[config.mk]
export PLATFORM = ihp-sg13g2
export DESIGN_NAME = tmds_serial_sequencer
export DESIGN_NICKNAME = d
export VERILOG_FILES = /design/src/rtl/tmds_serial_sequencer_pkg.sv /design/src/rtl/tmds_serial_sequencer_flex_counter.sv /design/src/rtl/tmds_serial_sequencer.sv
export SDC_FILE = /design/constraint.sdc
export NUM_CORES = 1
export LEC_CHECK = 0
export ABC_AREA = 0
export BUFFER_PORTS_ARGS = -buffer_cell sg13g2_buf_2
export CAP_MARGIN = 0
export CORE_AREA = 24 24 87 90
export CTS_CLUSTER_DIAMETER = 200
export CTS_CLUSTER_SIZE = 5
export DETAILED_ROUTE_END_ITERATION = 8
export DIE_AREA = 0 0 111 114
export MAX_ROUTING_LAYER = Metal4
export SKIP_LAST_GASP = 1
export SYNTH_ARGS = -nofsm -noshare
export SYNTH_HDL_FRONTEND = slang
export SYNTH_SLANG_ARGS = --single-unit
[constraint.sdc]
create_clock -name clk -period 0.8 [get_ports clk]
set_input_delay 0 -clock clk [delete_from_list [all_inputs] [get_ports clk]]
set_output_delay 0 -clock clk [all_outputs]
set_load 0.02 [all_outputs]
[src/rtl/tmds_serial_sequencer_pkg.sv]
// Shared types and constants for the TMDS serializer sequencer.
package tmds_pkg;
  typedef enum logic [1:0] {IDLE = 2'd0, LOAD = 2'd1, SHIFT = 2'd2} tmds_seq_state_t;
  localparam int TMDS_SYMBOL_BITS = 10;
  localparam int TMDS_CNT_W       = 4;
endpackage

[src/rtl/tmds_serial_sequencer_flex_counter.sv]
// Loadable up-counter with programmable rollover; flag is high while count == rollover_val.
module flex_counter #(
  parameter int NUM_CNT_BITS = 4
) (
  input  logic                    clk,
  input  logic                    n_rst,
  input  logic                    clear,
  input  logic                    count_enable,
  input  logic [NUM_CNT_BITS-1:0] rollover_val,
  output logic [NUM_CNT_BITS-1:0] count_out,
  output logic                    rollover_flag
);
  logic [NUM_CNT_BITS-1:0] cnt_d;

  always_comb begin
    cnt_d = count_out;
    if (clear)
      cnt_d = '0;
    else if (count_enable)
      cnt_d = (count_out == rollover_val) ? NUM_CNT_BITS'(1) : count_out + 1'b1;
  end

  always_ff @(posedge clk or negedge n_rst) begin
    if (!n_rst) begin
      count_out     <= '0;
      rollover_flag <= 1'b0;
    end else begin
      count_out     <= cnt_d;
      rollover_flag <= (cnt_d == rollover_val);
    end
  end
endmodule

[src/rtl/tmds_serial_sequencer.sv]
// Load/shift sequencer for the three TMDS serializers plus divide-by-symbol pixel clock.
module tmds_serial_sequencer import tmds_pkg::*; #(
  parameter int SYMBOL_BITS = TMDS_SYMBOL_BITS,
  parameter int CLK_HIGH    = SYMBOL_BITS / 2
) (
  input  logic                  clk,
  input  logic                  n_rst,
  input  logic                  enable,
  input  logic                  data_ready,
  output logic                  pixel_ack,
  output logic                  load_enable,
  output logic                  shift_enable,
  output logic                  tmds_clk,
  output logic [TMDS_CNT_W-1:0] bit_count,
  output logic                  busy,
  output logic                  underflow
);
  localparam logic [TMDS_CNT_W-1:0] LAST_BIT = TMDS_CNT_W'(SYMBOL_BITS - 1);
  localparam logic [TMDS_CNT_W-1:0] HIGH_CNT = TMDS_CNT_W'(CLK_HIGH);

  tmds_seq_state_t state, next_state;
  logic armed, sym_end, cnt_clr, cnt_en;

  // Counter follows next_state so bit_count is already 0 in LOAD and 1 on the first shift.
  assign cnt_clr = (next_state != SHIFT);
  assign cnt_en  = (next_state == SHIFT);

  flex_counter #(.NUM_CNT_BITS(TMDS_CNT_W)) u_bit_cnt (
    .clk          (clk),
    .n_rst        (n_rst),
    .clear        (cnt_clr),
    .count_enable (cnt_en),
    .rollover_val (LAST_BIT),
    .count_out    (bit_count),
    .rollover_flag(sym_end)
  );

  always_ff @(posedge clk or negedge n_rst) begin
    if (!n_rst) begin
      state     <= IDLE;
      armed     <= 1'b0;
      underflow <= 1'b0;
    end else begin
      state     <= next_state;
      armed     <= 1'b1;
      underflow <= (state == SHIFT) & sym_end & enable & ~data_ready;
    end
  end

  // armed blocks a load on the first edge after reset release.
  always_comb begin
    next_state = state;
    case (state)
      IDLE:    if (armed & enable & data_ready) next_state = LOAD;
      LOAD:    next_state = SHIFT;
      SHIFT:   if (sym_end) next_state = (enable & data_ready) ? LOAD : IDLE;
      default: next_state = IDLE;
    endcase
  end

  always_comb begin
    load_enable  = (state == LOAD);
    shift_enable = (state == SHIFT);
    busy         = (state != IDLE);
    pixel_ack    = load_enable;
    tmds_clk     = busy & (bit_count < HIGH_CNT);
  end
endmodule

==> results.py, run 1 <==
metrics = {
    "timing": {
        "fmax_ghz": 1.38,
        "timing.final.crit_period_ns": 0.726,
        "hold-worst-slack_ns": 0.00866,
        "fanout_violations": 0,
        "finalClockSkew_ns": 0.00205,
        "drv_slew": 0,
        "worstMarginPinSlew_ns": 0.223,
        "finalSetupViolCount": 0,
        "relSlewSlack_pct": 91.1,
        "rsz0062_at_grt": "false",
        "hold_viol_final": 0,
        "setup_tns_ns": 0,
        "period_share_pct": 90.8,
    },
    "power_and_ir_drop": {
        "clockPowerShare_pct": 12.1,
        "p_int_uw": 997,
        "netSwitchingFraction_pct": 29.0,
        "power_frac_comb_pct": 30.8,
        "seqPwrFrac_pct": 57.1,
        "ir_drop_v": 0.00397,
        "p_per_area_nw_per_um2": 1410,
        "p_switching_uw": 408,
        "leakage_uw": 0.179,
        "p_total_uw": 1410,
    },
    "logic_synthesis": {
        "synth.distinct_cells": 21,
        "synth_area_leader_cell": "dfrbpq_1",
        "synth.most_common_cell": "dfrbpq_1",
        "synth_top_area_share_pct": 57.9,
        "seq_area_frac_synth_pct": 57.9,
        "synthTopCellsByArea": "dfrbpq_1 (58%), nor2b_1 (4.8%), inv_1 (4.3%)",
        "synth_common_cells": "dfrbpq_1 (9), inv_1 (6), nor2b_1 (4)",
        "yosys_most_used_dff": "dfrbpq_1",
        "syn_inst": 43,
        "synth-seq-cells": 9,
        "avgSynthCellArea_um2": 17.7,
        "synth_nets": 47,
        "yosys_warnings": 1,
        "netlist_area_um2": 762,
    },
    "critical_path": {
        "r2r-start": "state[1]",
        "path_cells": "nor2b_2, a21oi_2, buf_1, nor2_1",
        "crit_slowest_cell": "dfrbpq_2",
        "end_kind": "register",
        "cpPeakStageDelay_ns": 0.22,
        "worstSetupStartpointType": "register",
        "cp.required_ns": 0.84,
        "crit_path_start": "state[1]",
        "critPathMaxFanout": 6,
        "critPathKind": "register to register",
        "arrival_ns": 0.76,
    },
    "cts": {
        "cts_tree": "built",
        "clock_path_buffers": 2,
        "clock-sinks": 9,
        "cts_root_buffer": "buf_2",
        "cts_buffers": 3,
        "insertion_delay_ns": 0.15,
        "clkTransAtPathRegs_ns": 0.05,
        "h-tree-depth": 1,
    },
    "status": {
        "outcome": "finished clean",
    },
    "die": {
        "fp.coreArea_um2": 3800,
        "fp.dieW_um": 111,
        "start_util_pct": 20.0,
        "tap_cells": 0,
        "num_rows": 16,
        "num_io_pins": 14,
        "dieArea_um2": 12700,
        "die_height_um": 114,
    },
    "global_routing": {
        "antenna_found_initial": 0,
        "first_global_vias": 376,
        "grt_max_degree": 9,
        "grt_pass1_wl_mm": 2.39,
        "grt_overflow": 0,
        "grt_usage_pct": 2.57,
    },
    "drt": {
        "post-route-drc-count": 0,
        "drt-total-wl_mm": 1.60,
        "drt_iter0_drc": 17,
        "detail-route-antenna-nets": 0,
        "wl_metal2_um": 901,
        "vias": 357,
        "wl_per_cell_um": 23.8,
        "dr.pass1.iters": 2,
        "wl_metal3_um": 695,
        "wl_metal4_um": 0,
        "via_per_inst": 5.33,
    },
    "placement": {
        "place_area_um2": 902,
        "place_inst": 59,
        "dpl.hpwl_mm": 1.22,
        "gp_congestion": 0.611,
        "port_buffers": 13,
    },
    "layout": {
        "area_growth_syn_to_layout_pct": 30.7,
        "diodes": 0,
        "finalNonFillerCells": 67,
        "stdcell_area_um2": 996,
        "fillCellCount": 264,
        "drive_above_1_share_pct": 37.3,
        "finalNetCount": 72,
    },
    "run": {
        "drv_cap": 0,
    },
    "hold_path": {
        "hp-class": "input port to register",
        "hp-start": "enable",
    },
}
## worst max-delay path, delay by kind of cell (launching register included)
family	cells	cell delay [ns]
and+or+nand+nor	2	0.17
DFF	1	0.22
buffers and inverters	1	0.10
AOI/OAI and AO/OA	1	0.12
## registers in the layout, indices dropped and copies added, names as in the netlist
| register | cells |
|---|---|
| armed | 1 |
| state | 2 |
| u_bit_cnt.rollover_flag | 1 |
| u_bit_cnt.count_out | 4 |
| underflow | 1 |
## cell type report
| type | instances | area, µm² | area share [%] |
|---|---|---|---|
| sequential | 9 | 446 | 44.8 |
| multi-input combinational | 26 | 283 | 28.4 |
| timing repair buffer | 21 | 194 | 19.5 |
| inverter | 6 | 32.7 | 3.28 |
| clock buffer | 3 | 27.2 | 2.73 |
| tie | 1 | 7.26 | 0.729 |
| clock inverter | 1 | 5.44 | 0.546 |
## placed cells by master, fill, tap and decap left out, drive strengths merged
cell / Yosys / layout
a21oi: 4 / 4
nand3: 1 / 1
nor2b: 5 / 5
xor2: 1 / 1
nor4: 1 / 1
and4: 1 / 1
or2: 1 / 1
nand3b: 1 / 1
a21o: 1 / 1
dfrbpq: 9 / 9
nor3: 1 / 1
nand2: 3 / 3
dlygate4sd3: 0 / 2
buf: 1 / 22
inv: 6 / 7
tiehi: 1 / 1
nand2b: 1 / 1
and3: 1 / 1
o21ai: 3 / 3
nor2: 1 / 1
## stage by stage
stage | utilization, % | setup slack (ns)
detailed placement | 23.7 | 0.0499
global placement | 23.7 | 0.0977
CTS | 25.4 | 0.0137
global route | 26.2 | 0.00362
floorplan | - | 0.00707
finish | 26.2 | 0.0736
## power by group through the flow
stage / logic, µW / clock network [µW] / registers [µW]
after global routing: 477 / 197 / 810
after floorplan: 211 / 0 / 817
after detailed placement: 410 / 0 / 799
after global placement: 409 / 0 / 790
final: 433 / 170 / 802
after CTS: 420 / 179 / 788
## per-layer routing
layer,global-route usage (%),share of wire [%],vias up
Metal1,-,-,193
Metal2,4.32,56,164
Metal3,3.18,44,0
Metal5,-,0,-
Metal4,0,0,0
## final timing paths
check / end / cells after the start / slack, ns
setup / recovery: u_bit_cnt.count_out[2] / 4 / 0.07
hold / removal: state[0] / 3 / 0.009
setup reg to reg: u_bit_cnt.count_out[2] / 4 / 0.07
hold reg to reg: underflow / 1 / 0.31
max in group asynchronous: u_bit_cnt.count_out[3] / 3 / 0.15
min in group asynchronous: armed / 2 / 0.37
## logic make-up after synthesis
kind of cell	share of synthesized area [%]
other	0.952
and+or+nand+nor	23.3
DFF	57.9
xor gates and xnor gates	1.90
AOI/OAI and AO/OA	10.7
buffers and inverters	5.24
## what timing repair did
item | CTS | global route
setup buffers | 0 | 2
resized for setup | 0 | 5
endpoints found under the setup margin | 0 | 5
hold endpoints to repair | 2 | 0
hold buffers | 2 | 0
No activity file was read; power rests on OpenSTA's default activity.
==> inputs of run 2 (changes only) <==
--- a/config.mk
+++ b/config.mk
@@ -5,16 +5,19 @@
 export SDC_FILE = /design/constraint.sdc
 export NUM_CORES = 1
 export LEC_CHECK = 0
-export ABC_AREA = 0
 export BUFFER_PORTS_ARGS = -buffer_cell sg13g2_buf_2
 export CAP_MARGIN = 0
+export CELL_PAD_IN_SITES_DETAIL_PLACEMENT = 0
+export CELL_PAD_IN_SITES_GLOBAL_PLACEMENT = 1
 export CORE_AREA = 24 24 87 90
 export CTS_CLUSTER_DIAMETER = 200
 export CTS_CLUSTER_SIZE = 5
 export DETAILED_ROUTE_END_ITERATION = 8
 export DIE_AREA = 0 0 111 114
 export MAX_ROUTING_LAYER = Metal4
+export PLACE_DENSITY_LB_ADDON = 0.1
 export SKIP_LAST_GASP = 1
 export SYNTH_ARGS = -nofsm -noshare
 export SYNTH_HDL_FRONTEND = slang
+export SYNTH_HIERARCHICAL = 1
 export SYNTH_SLANG_ARGS = --single-unit
==> run 2 against run 1 <==
Compared with the run above: the run now ends with setup timing unresolved; synthesized cell count up 63%; die area did not move; register-to-register slack worse by 0.42 ns; fmax decreased by 37%; hold slack gained 0.0074 ns; cell count increased by 110%; power increased by 28%; largest power group is now combinational logic; global-route usage grew 1.2 points; clock skew up 0.0010 ns; final area rose by 78%; sequential power shrank 10%.
==> results.py, run 2 <==
metrics = {
    "status": {
        "outcome": "finished with violations",
        "violations": "setup timing",
    },
    "die": {
        "fp.dieW_um": 111,
        "dieArea_um2": 12700,
        "die_height_um": 114,
        "fp.coreArea_um2": 3800,
        "tap_cells": 0,
        "num_rows": 16,
        "num_io_pins": 14,
        "start_util_pct": 28.4,
    },
    "drt": {
        "post-route-drc-count": 0,
        "wl_per_cell_um": 17.3,
        "via_per_inst": 4.46,
        "dr.pass1.iters": 2,
        "detail-route-antenna-nets": 0,
        "drt_iter0_drc": 31,
        "drt-total-wl_mm": 2.48,
        "vias": 638,
    },
    "global_routing": {
        "antenna_found_initial": 0,
        "first_global_vias": 642,
        "globalRoutemetal4Util_pct": 0,
        "grt-busiest-layer": "Metal2",
        "grt_util_metal3_pct": 3.64,
        "grt_pass1_wl_mm": 3.79,
        "grt_max_degree": 9,
        "grt_overflow": 0,
        "use_metal2_pct": 7.71,
        "grt_usage_pct": 3.77,
    },
    "critical_path": {
        "crit_top_cell": "a221oi_1",
        "crit_slowest_cell": "dfrbpq_2",
        "regToRegSetupSlack_ns": -0.35,
        "critPathKind": "register to register",
        "path_cells": "nor2b_2, a21o_2, buf_4, nand2_1, a221oi_1, a221oi_1, nor4_2",
        "end_kind": "register",
        "cp.required_ns": 0.82,
        "critPathMaxFanout": 7,
        "worstSetupStartpointType": "register",
        "arrival_ns": 1.17,
        "cpPeakStageDelay_ns": 0.20,
    },
    "hold_path": {
        "hp-class": "input port to register",
    },
    "timing": {
        "fanout_violations": 0,
        "hold_viol_final": 0,
        "worstMarginPinSlew_ns": 0.168,
        "drv_slew": 0,
        "rsz0062_at_grt": "true",
        "setup_slack_ns": -0.346,
        "finalClockSkew_ns": 0.00309,
        "timing.final.crit_period_ns": 1.15,
        "fmax_ghz": 0.873,
        "relSlewSlack_pct": 93.3,
        "period_share_pct": 143,
        "finalSetupViolCount": 5,
        "hold-worst-slack_ns": 0.0161,
    },
    "run": {
        "drv_cap": 0,
    },
    "cts": {
        "h-tree-depth": 1,
        "clock-sinks": 9,
        "cts_root_buffer": "buf_2",
        "cts_buffers": 3,
        "insertion_delay_ns": 0.15,
        "clock_path_buffers": 2,
        "cts_tree": "built",
        "clkTransAtPathRegs_ns": 0.06,
    },
    "power_and_ir_drop": {
        "ir_drop_v": 0.00998,
        "p_per_area_nw_per_um2": 1010,
        "leakage_uw": 0.135,
        "p_total_uw": 1790,
    },
    "logic_synthesis": {
        "synth_common_cells": "dfrbpq_1 (9), inv_1 (9), o21ai_1 (5), xor2_1 (5)",
        "synth-seq-cells": 9,
        "yosys_most_used_dff": "dfrbpq_1",
        "avgSynthCellArea_um2": 15.4,
        "synthTopCellsByArea": "dfrbpq_1 (41%), xor2_1 (6.7%), xnor2_1 (5.4%)",
        "netlist_area_um2": 1080,
        "synth_area_leader_cell": "dfrbpq_1",
        "synth.distinct_cells": 27,
        "synth_top_area_share_pct": 40.8,
        "yosys_warnings": 4,
        "syn_inst": 70,
        "seq_area_frac_synth_pct": 40.8,
    },
    "layout": {
        "reg_top3": "u_bit_cnt/count_out x4, state x2",
        "regMostFlops": "u_bit_cnt/count_out",
        "final_cell_mix": "buf_2 (26), buf_1 (26), tiehi (10), inv_1 (9), tielo (6)",
        "diodes": 0,
        "finalNonFillerCells": 143,
        "area_growth_syn_to_layout_pct": 64.1,
        "finalNetCount": 148,
        "utilization_pct": 46.7,
        "largest_register_ffs": 4,
        "drive_above_1_share_pct": 32.9,
    },
    "placement": {
        "dpl.hpwl_mm": 2.04,
        "gp_congestion": 0.592,
        "port_buffers": 13,
        "place_inst": 128,
    },
}
run 2: changes by cell type after synthesis, sizes merged, moves of 2 or more:
cell | before | now
xnor2 | 0 | 4
inv | 6 | 9
and2 | 0 | 4
o21ai | 3 | 5
xor2 | 1 | 5
nor2 | 1 | 4
a221oi | 0 | 3
run 2: layout make-up:
class | instances | area (µm²)
Timing Repair Buffer | 56 | 539
Fill cell | 249 | 2030
Clock buffer | 3 | 27.2
Clock inverter | 1 | 5.44
Multi-Input combinational cell | 49 | 588
Sequential cell | 9 | 448
Tie cell | 16 | 116
Inverter | 9 | 50.8
run 2: cell families (layout without fill, tap and decap cells):
group                     after synthesis  after routing  share of synthesized area (%)
and+or+nand+nor                        25             25                           24.2
AOI/OAI and AO/OA                      14             14                           14.6
buffers and inverters                  10             69                           5.20
xor gates and xnor gates                9              9                           12.1
DFF                                     9              9                           40.8
other                                   2             16                           1.34
muxes                                   1              1                           1.85
run 2: path summary, 6_finish.rpt:
kind                            cells after the start                    start                       to
worst min-delay path                                2                   enable                 state[0]
min in group asynchronous                           2                    n_rst                underflow
worst max-delay path                                7                 state[1]  u_bit_cnt/rollover_flag
worst min register to register                      2  u_bit_cnt/rollover_flag                underflow
worst max register to register                      7                 state[1]  u_bit_cnt/rollover_flag
max in group asynchronous                           3                    n_rst                    armed
run 2: timing repair:
item	4_1_cts	5_1_grt
setup buffers	8	7
resized for setup	9	12
endpoints found under the setup margin	6	10
endpoints found under the hold margin	0	2
pin swaps	7	5
hold buffers	0	2
run 2: metal layers:
metal   vias to the layer above  routed length (µm)
Metal1                      372                   -
Metal2                      263                1510
Metal3                        3                 962
Metal4                        0                   5
Metal5                        -                   0
run 2: report_power, final:
group          switching, µW  internal, µW  total, µW
registers               30.6           690        721
clock network           93.7          78.2        172
logic                    412           489        900
run 2: stage by stage:
step | setup slack [ns] | area (µm²) | TNS [ns]
finish | -0.346 | 1770 | -1.19
global placement | -0.350 | 1540 | -1.20
global route | -0.513 | 1770 | -1.72
CTS | -0.343 | 1670 | -1.21
detailed placement | -0.395 | 1540 | -1.24
floorplan | -0.479 | 1190 | -1.13
run 2: worst max-delay path: cells and delay by family, from the launching register on:
family,cells,cell delay (ns)
AND/OR/NAND/NOR,3,0.32
flip-flops,1,0.20
AO/OA/AOI/OAI,3,0.39
buffers and inverters,1,0.11
==> inputs of run 3 (changes only) <==
--- a/config.mk
+++ b/config.mk
@@ -16,6 +16,7 @@
 export DIE_AREA = 0 0 111 114
 export MAX_ROUTING_LAYER = Metal4
 export PLACE_DENSITY_LB_ADDON = 0.1
+export RECOVER_POWER = 25
 export SKIP_LAST_GASP = 1
 export SYNTH_ARGS = -nofsm -noshare
 export SYNTH_HDL_FRONTEND = slang
==> run 3 against run 2 <==
Compared with the run above: the run still ends with setup timing unresolved; fmax hardly changed; sequential share of layout area rose by 0.078 points; cell count is the same; global-route usage unchanged; clock skew is essentially flat; core utilization fell by 0.14 points; power barely moved; register-to-register slack about the same; sequential power about the same; first-iteration DRC count unchanged; critical path type unchanged; largest cell class unchanged; largest power group unchanged; highest routed layer unchanged.
==> results.py, run 3 (synthesis results as in run 2) <==
metrics = {
    "status": {
        "outcome": "finished with violations",
        "violations": "setup timing",
    },
    "critical_path": {
        "critPathMaxFanout": 7,
        "end_kind": "register",
        "critical_path_buf_inv_count": 1,
        "worstSetupStartpointType": "register",
        "arrival_ns": 1.17,
        "cp.required_ns": 0.82,
        "crit_slowest_cell": "dfrbpq_2",
        "crit_top_cell": "a221oi_1",
        "cp_top_family": "compound AO/OA/AOI/OAI gates",
        "path_cells": "nor2b_2, a21o_2, buf_4, nand2_1, a221oi_1, a221oi_1, nor4_2",
        "critPathKind": "register to register",
        "cpPeakStageDelay_ns": 0.20,
        "regToRegSetupSlack_ns": -0.35,
    },
    "die": {
        "fp.dieW_um": 111,
        "start_util_pct": 28.4,
        "tap_cells": 0,
        "fp.coreArea_um2": 3800,
        "num_io_pins": 14,
        "die_height_um": 114,
        "dieArea_um2": 12700,
        "num_rows": 16,
    },
    "layout": {
        "diodes": 0,
        "finalNetCount": 148,
        "largest_register_ffs": 4,
        "utilization_pct": 46.5,
        "reg_top3": "u_bit_cnt/count_out x4, state x2",
        "final_cell_mix": "buf_1 (29), buf_2 (23), tiehi (10), inv_1 (9), tielo (6)",
        "finalNonFillerCells": 143,
        "drive_above_1_share_pct": 30.8,
        "regMostFlops": "u_bit_cnt/count_out",
        "final_common_cell": "buf_1",
        "area_growth_syn_to_layout_pct": 63.6,
    },
    "drt": {
        "vias": 640,
        "drt-total-wl_mm": 2.48,
        "detail-route-antenna-nets": 0,
        "drt_iter0_drc": 31,
        "post-route-drc-count": 0,
        "via_per_inst": 4.48,
        "dr.pass1.iters": 2,
        "wl_per_cell_um": 17.3,
    },
    "timing": {
        "relSlewSlack_pct": 90.9,
        "fanout_violations": 0,
        "timing.final.crit_period_ns": 1.15,
        "worstMarginPinSlew_ns": 0.228,
        "setup_tns_ns": -1.19,
        "finalSetupViolCount": 5,
        "period_share_pct": 143,
        "rsz0062_at_grt": "true",
        "finalClockSkew_ns": 0.00309,
        "setup_slack_ns": -0.346,
        "hold_viol_final": 0,
        "drv_slew": 0,
        "fmax_ghz": 0.873,
    },
    "cts": {
        "insertion_delay_ns": 0.15,
        "clkTransAtPathRegs_ns": 0.06,
        "clock_path_buffers": 2,
        "cts_buffers": 3,
        "clock-sinks": 9,
        "cts_tree": "built",
        "cts_root_buffer": "buf_2",
        "h-tree-depth": 1,
    },
    "placement": {
        "place_inst": 128,
        "dpl.hpwl_mm": 2.04,
        "pre_cts_ws_ns": -0.395,
        "gp_congestion": 0.592,
        "port_buffers": 13,
    },
    "hold_path": {
        "hp-class": "input port to register",
    },
    "global_routing": {
        "grt_max_degree": 9,
        "antenna_found_initial": 0,
        "grt_usage_pct": 3.77,
        "first_global_vias": 642,
        "grt_pass1_wl_mm": 3.79,
        "grt_overflow": 0,
    },
    "power_and_ir_drop": {
        "ir_drop_v": 0.00998,
        "leakage_uw": 0.135,
        "p_per_area_nw_per_um2": 1010,
    },
    "run": {
        "drv_cap": 0,
    },
}
-- run 3: cell types whose count changed in the layout (fill, tap and decap cells not counted) --
| cell | before | now |
|---|---|---|
| buf_1 | 26 | 29 |
| buf_2 | 26 | 23 |
-- run 3: through the flow --
stage          instance area, µm²  hold WS [ns]  power, µW
6_report                     1770        0.0160       1790
5_1_grt                      1770       0.00615       1910
4_1_cts                      1670       0.00286       1740
3_5_place_dp                 1540         0.167       1460
3_3_place_gp                 1540         0.164       1440
2_1_floorplan                1190        0.0970       1120
-- run 3: power by group --
| part | total, µW | internal (µW) | switching [µW] |
|---|---|---|---|
| registers | 721 | 690 | 30.6 |
| logic | 899 | 488 | 412 |
| clock network | 172 | 78.2 | 93.8 |
-- run 3: worst paths after layout --
kind	start	endpoint	cells after the start
min in group asynchronous	n_rst	underflow	2
max	state[1]	u_bit_cnt/rollover_flag	7
max reg2reg	state[1]	u_bit_cnt/rollover_flag	7
max in group asynchronous	n_rst	state[1]	3
min	enable	state[0]	2
min reg2reg	u_bit_cnt/rollover_flag	underflow	2
-- run 3: worst reg2reg max path, stage by stage, from the launching register on --
cell and delay, ns:
dfrbpq_2 0.20, nor2b_2 0.11, a21o_2 0.12, buf_4 0.11
nand2_1 0.08, a221oi_1 0.18, a221oi_1 0.09, nor4_2 0.13
-- run 3: routing by layer --
layer   track usage [%]  vias up  routed length [µm]
Metal1                -      372                   -
Metal2             7.71      265                1510
Metal3             3.64        3                 965
Metal4                0        0                   5
Metal5                -        -                   0
-- run 3: layout make-up --
class                           instances  area (µm²)
Fill cell                             249        2030
Multi-Input combinational cell         49         588
Timing Repair Buffer                   56         533
Sequential cell                         9         448
Tie cell                               16         116
Inverter                                9        50.8
Clock buffer                            3        27.2
Clock inverter                          1        5.44
-- run 3: repair_timing --
| action | in CTS | in global routing |
|---|---|---|
| endpoints found under the setup margin | 6 | 10 |
| pin swaps | 7 | 5 |
| hold endpoints to repair | 0 | 2 |
| hold buffers | 0 | 2 |
| cloned | 0 | 0 |
| resized for setup | 9 | 12 |
| setup buffers | 8 | 7 |
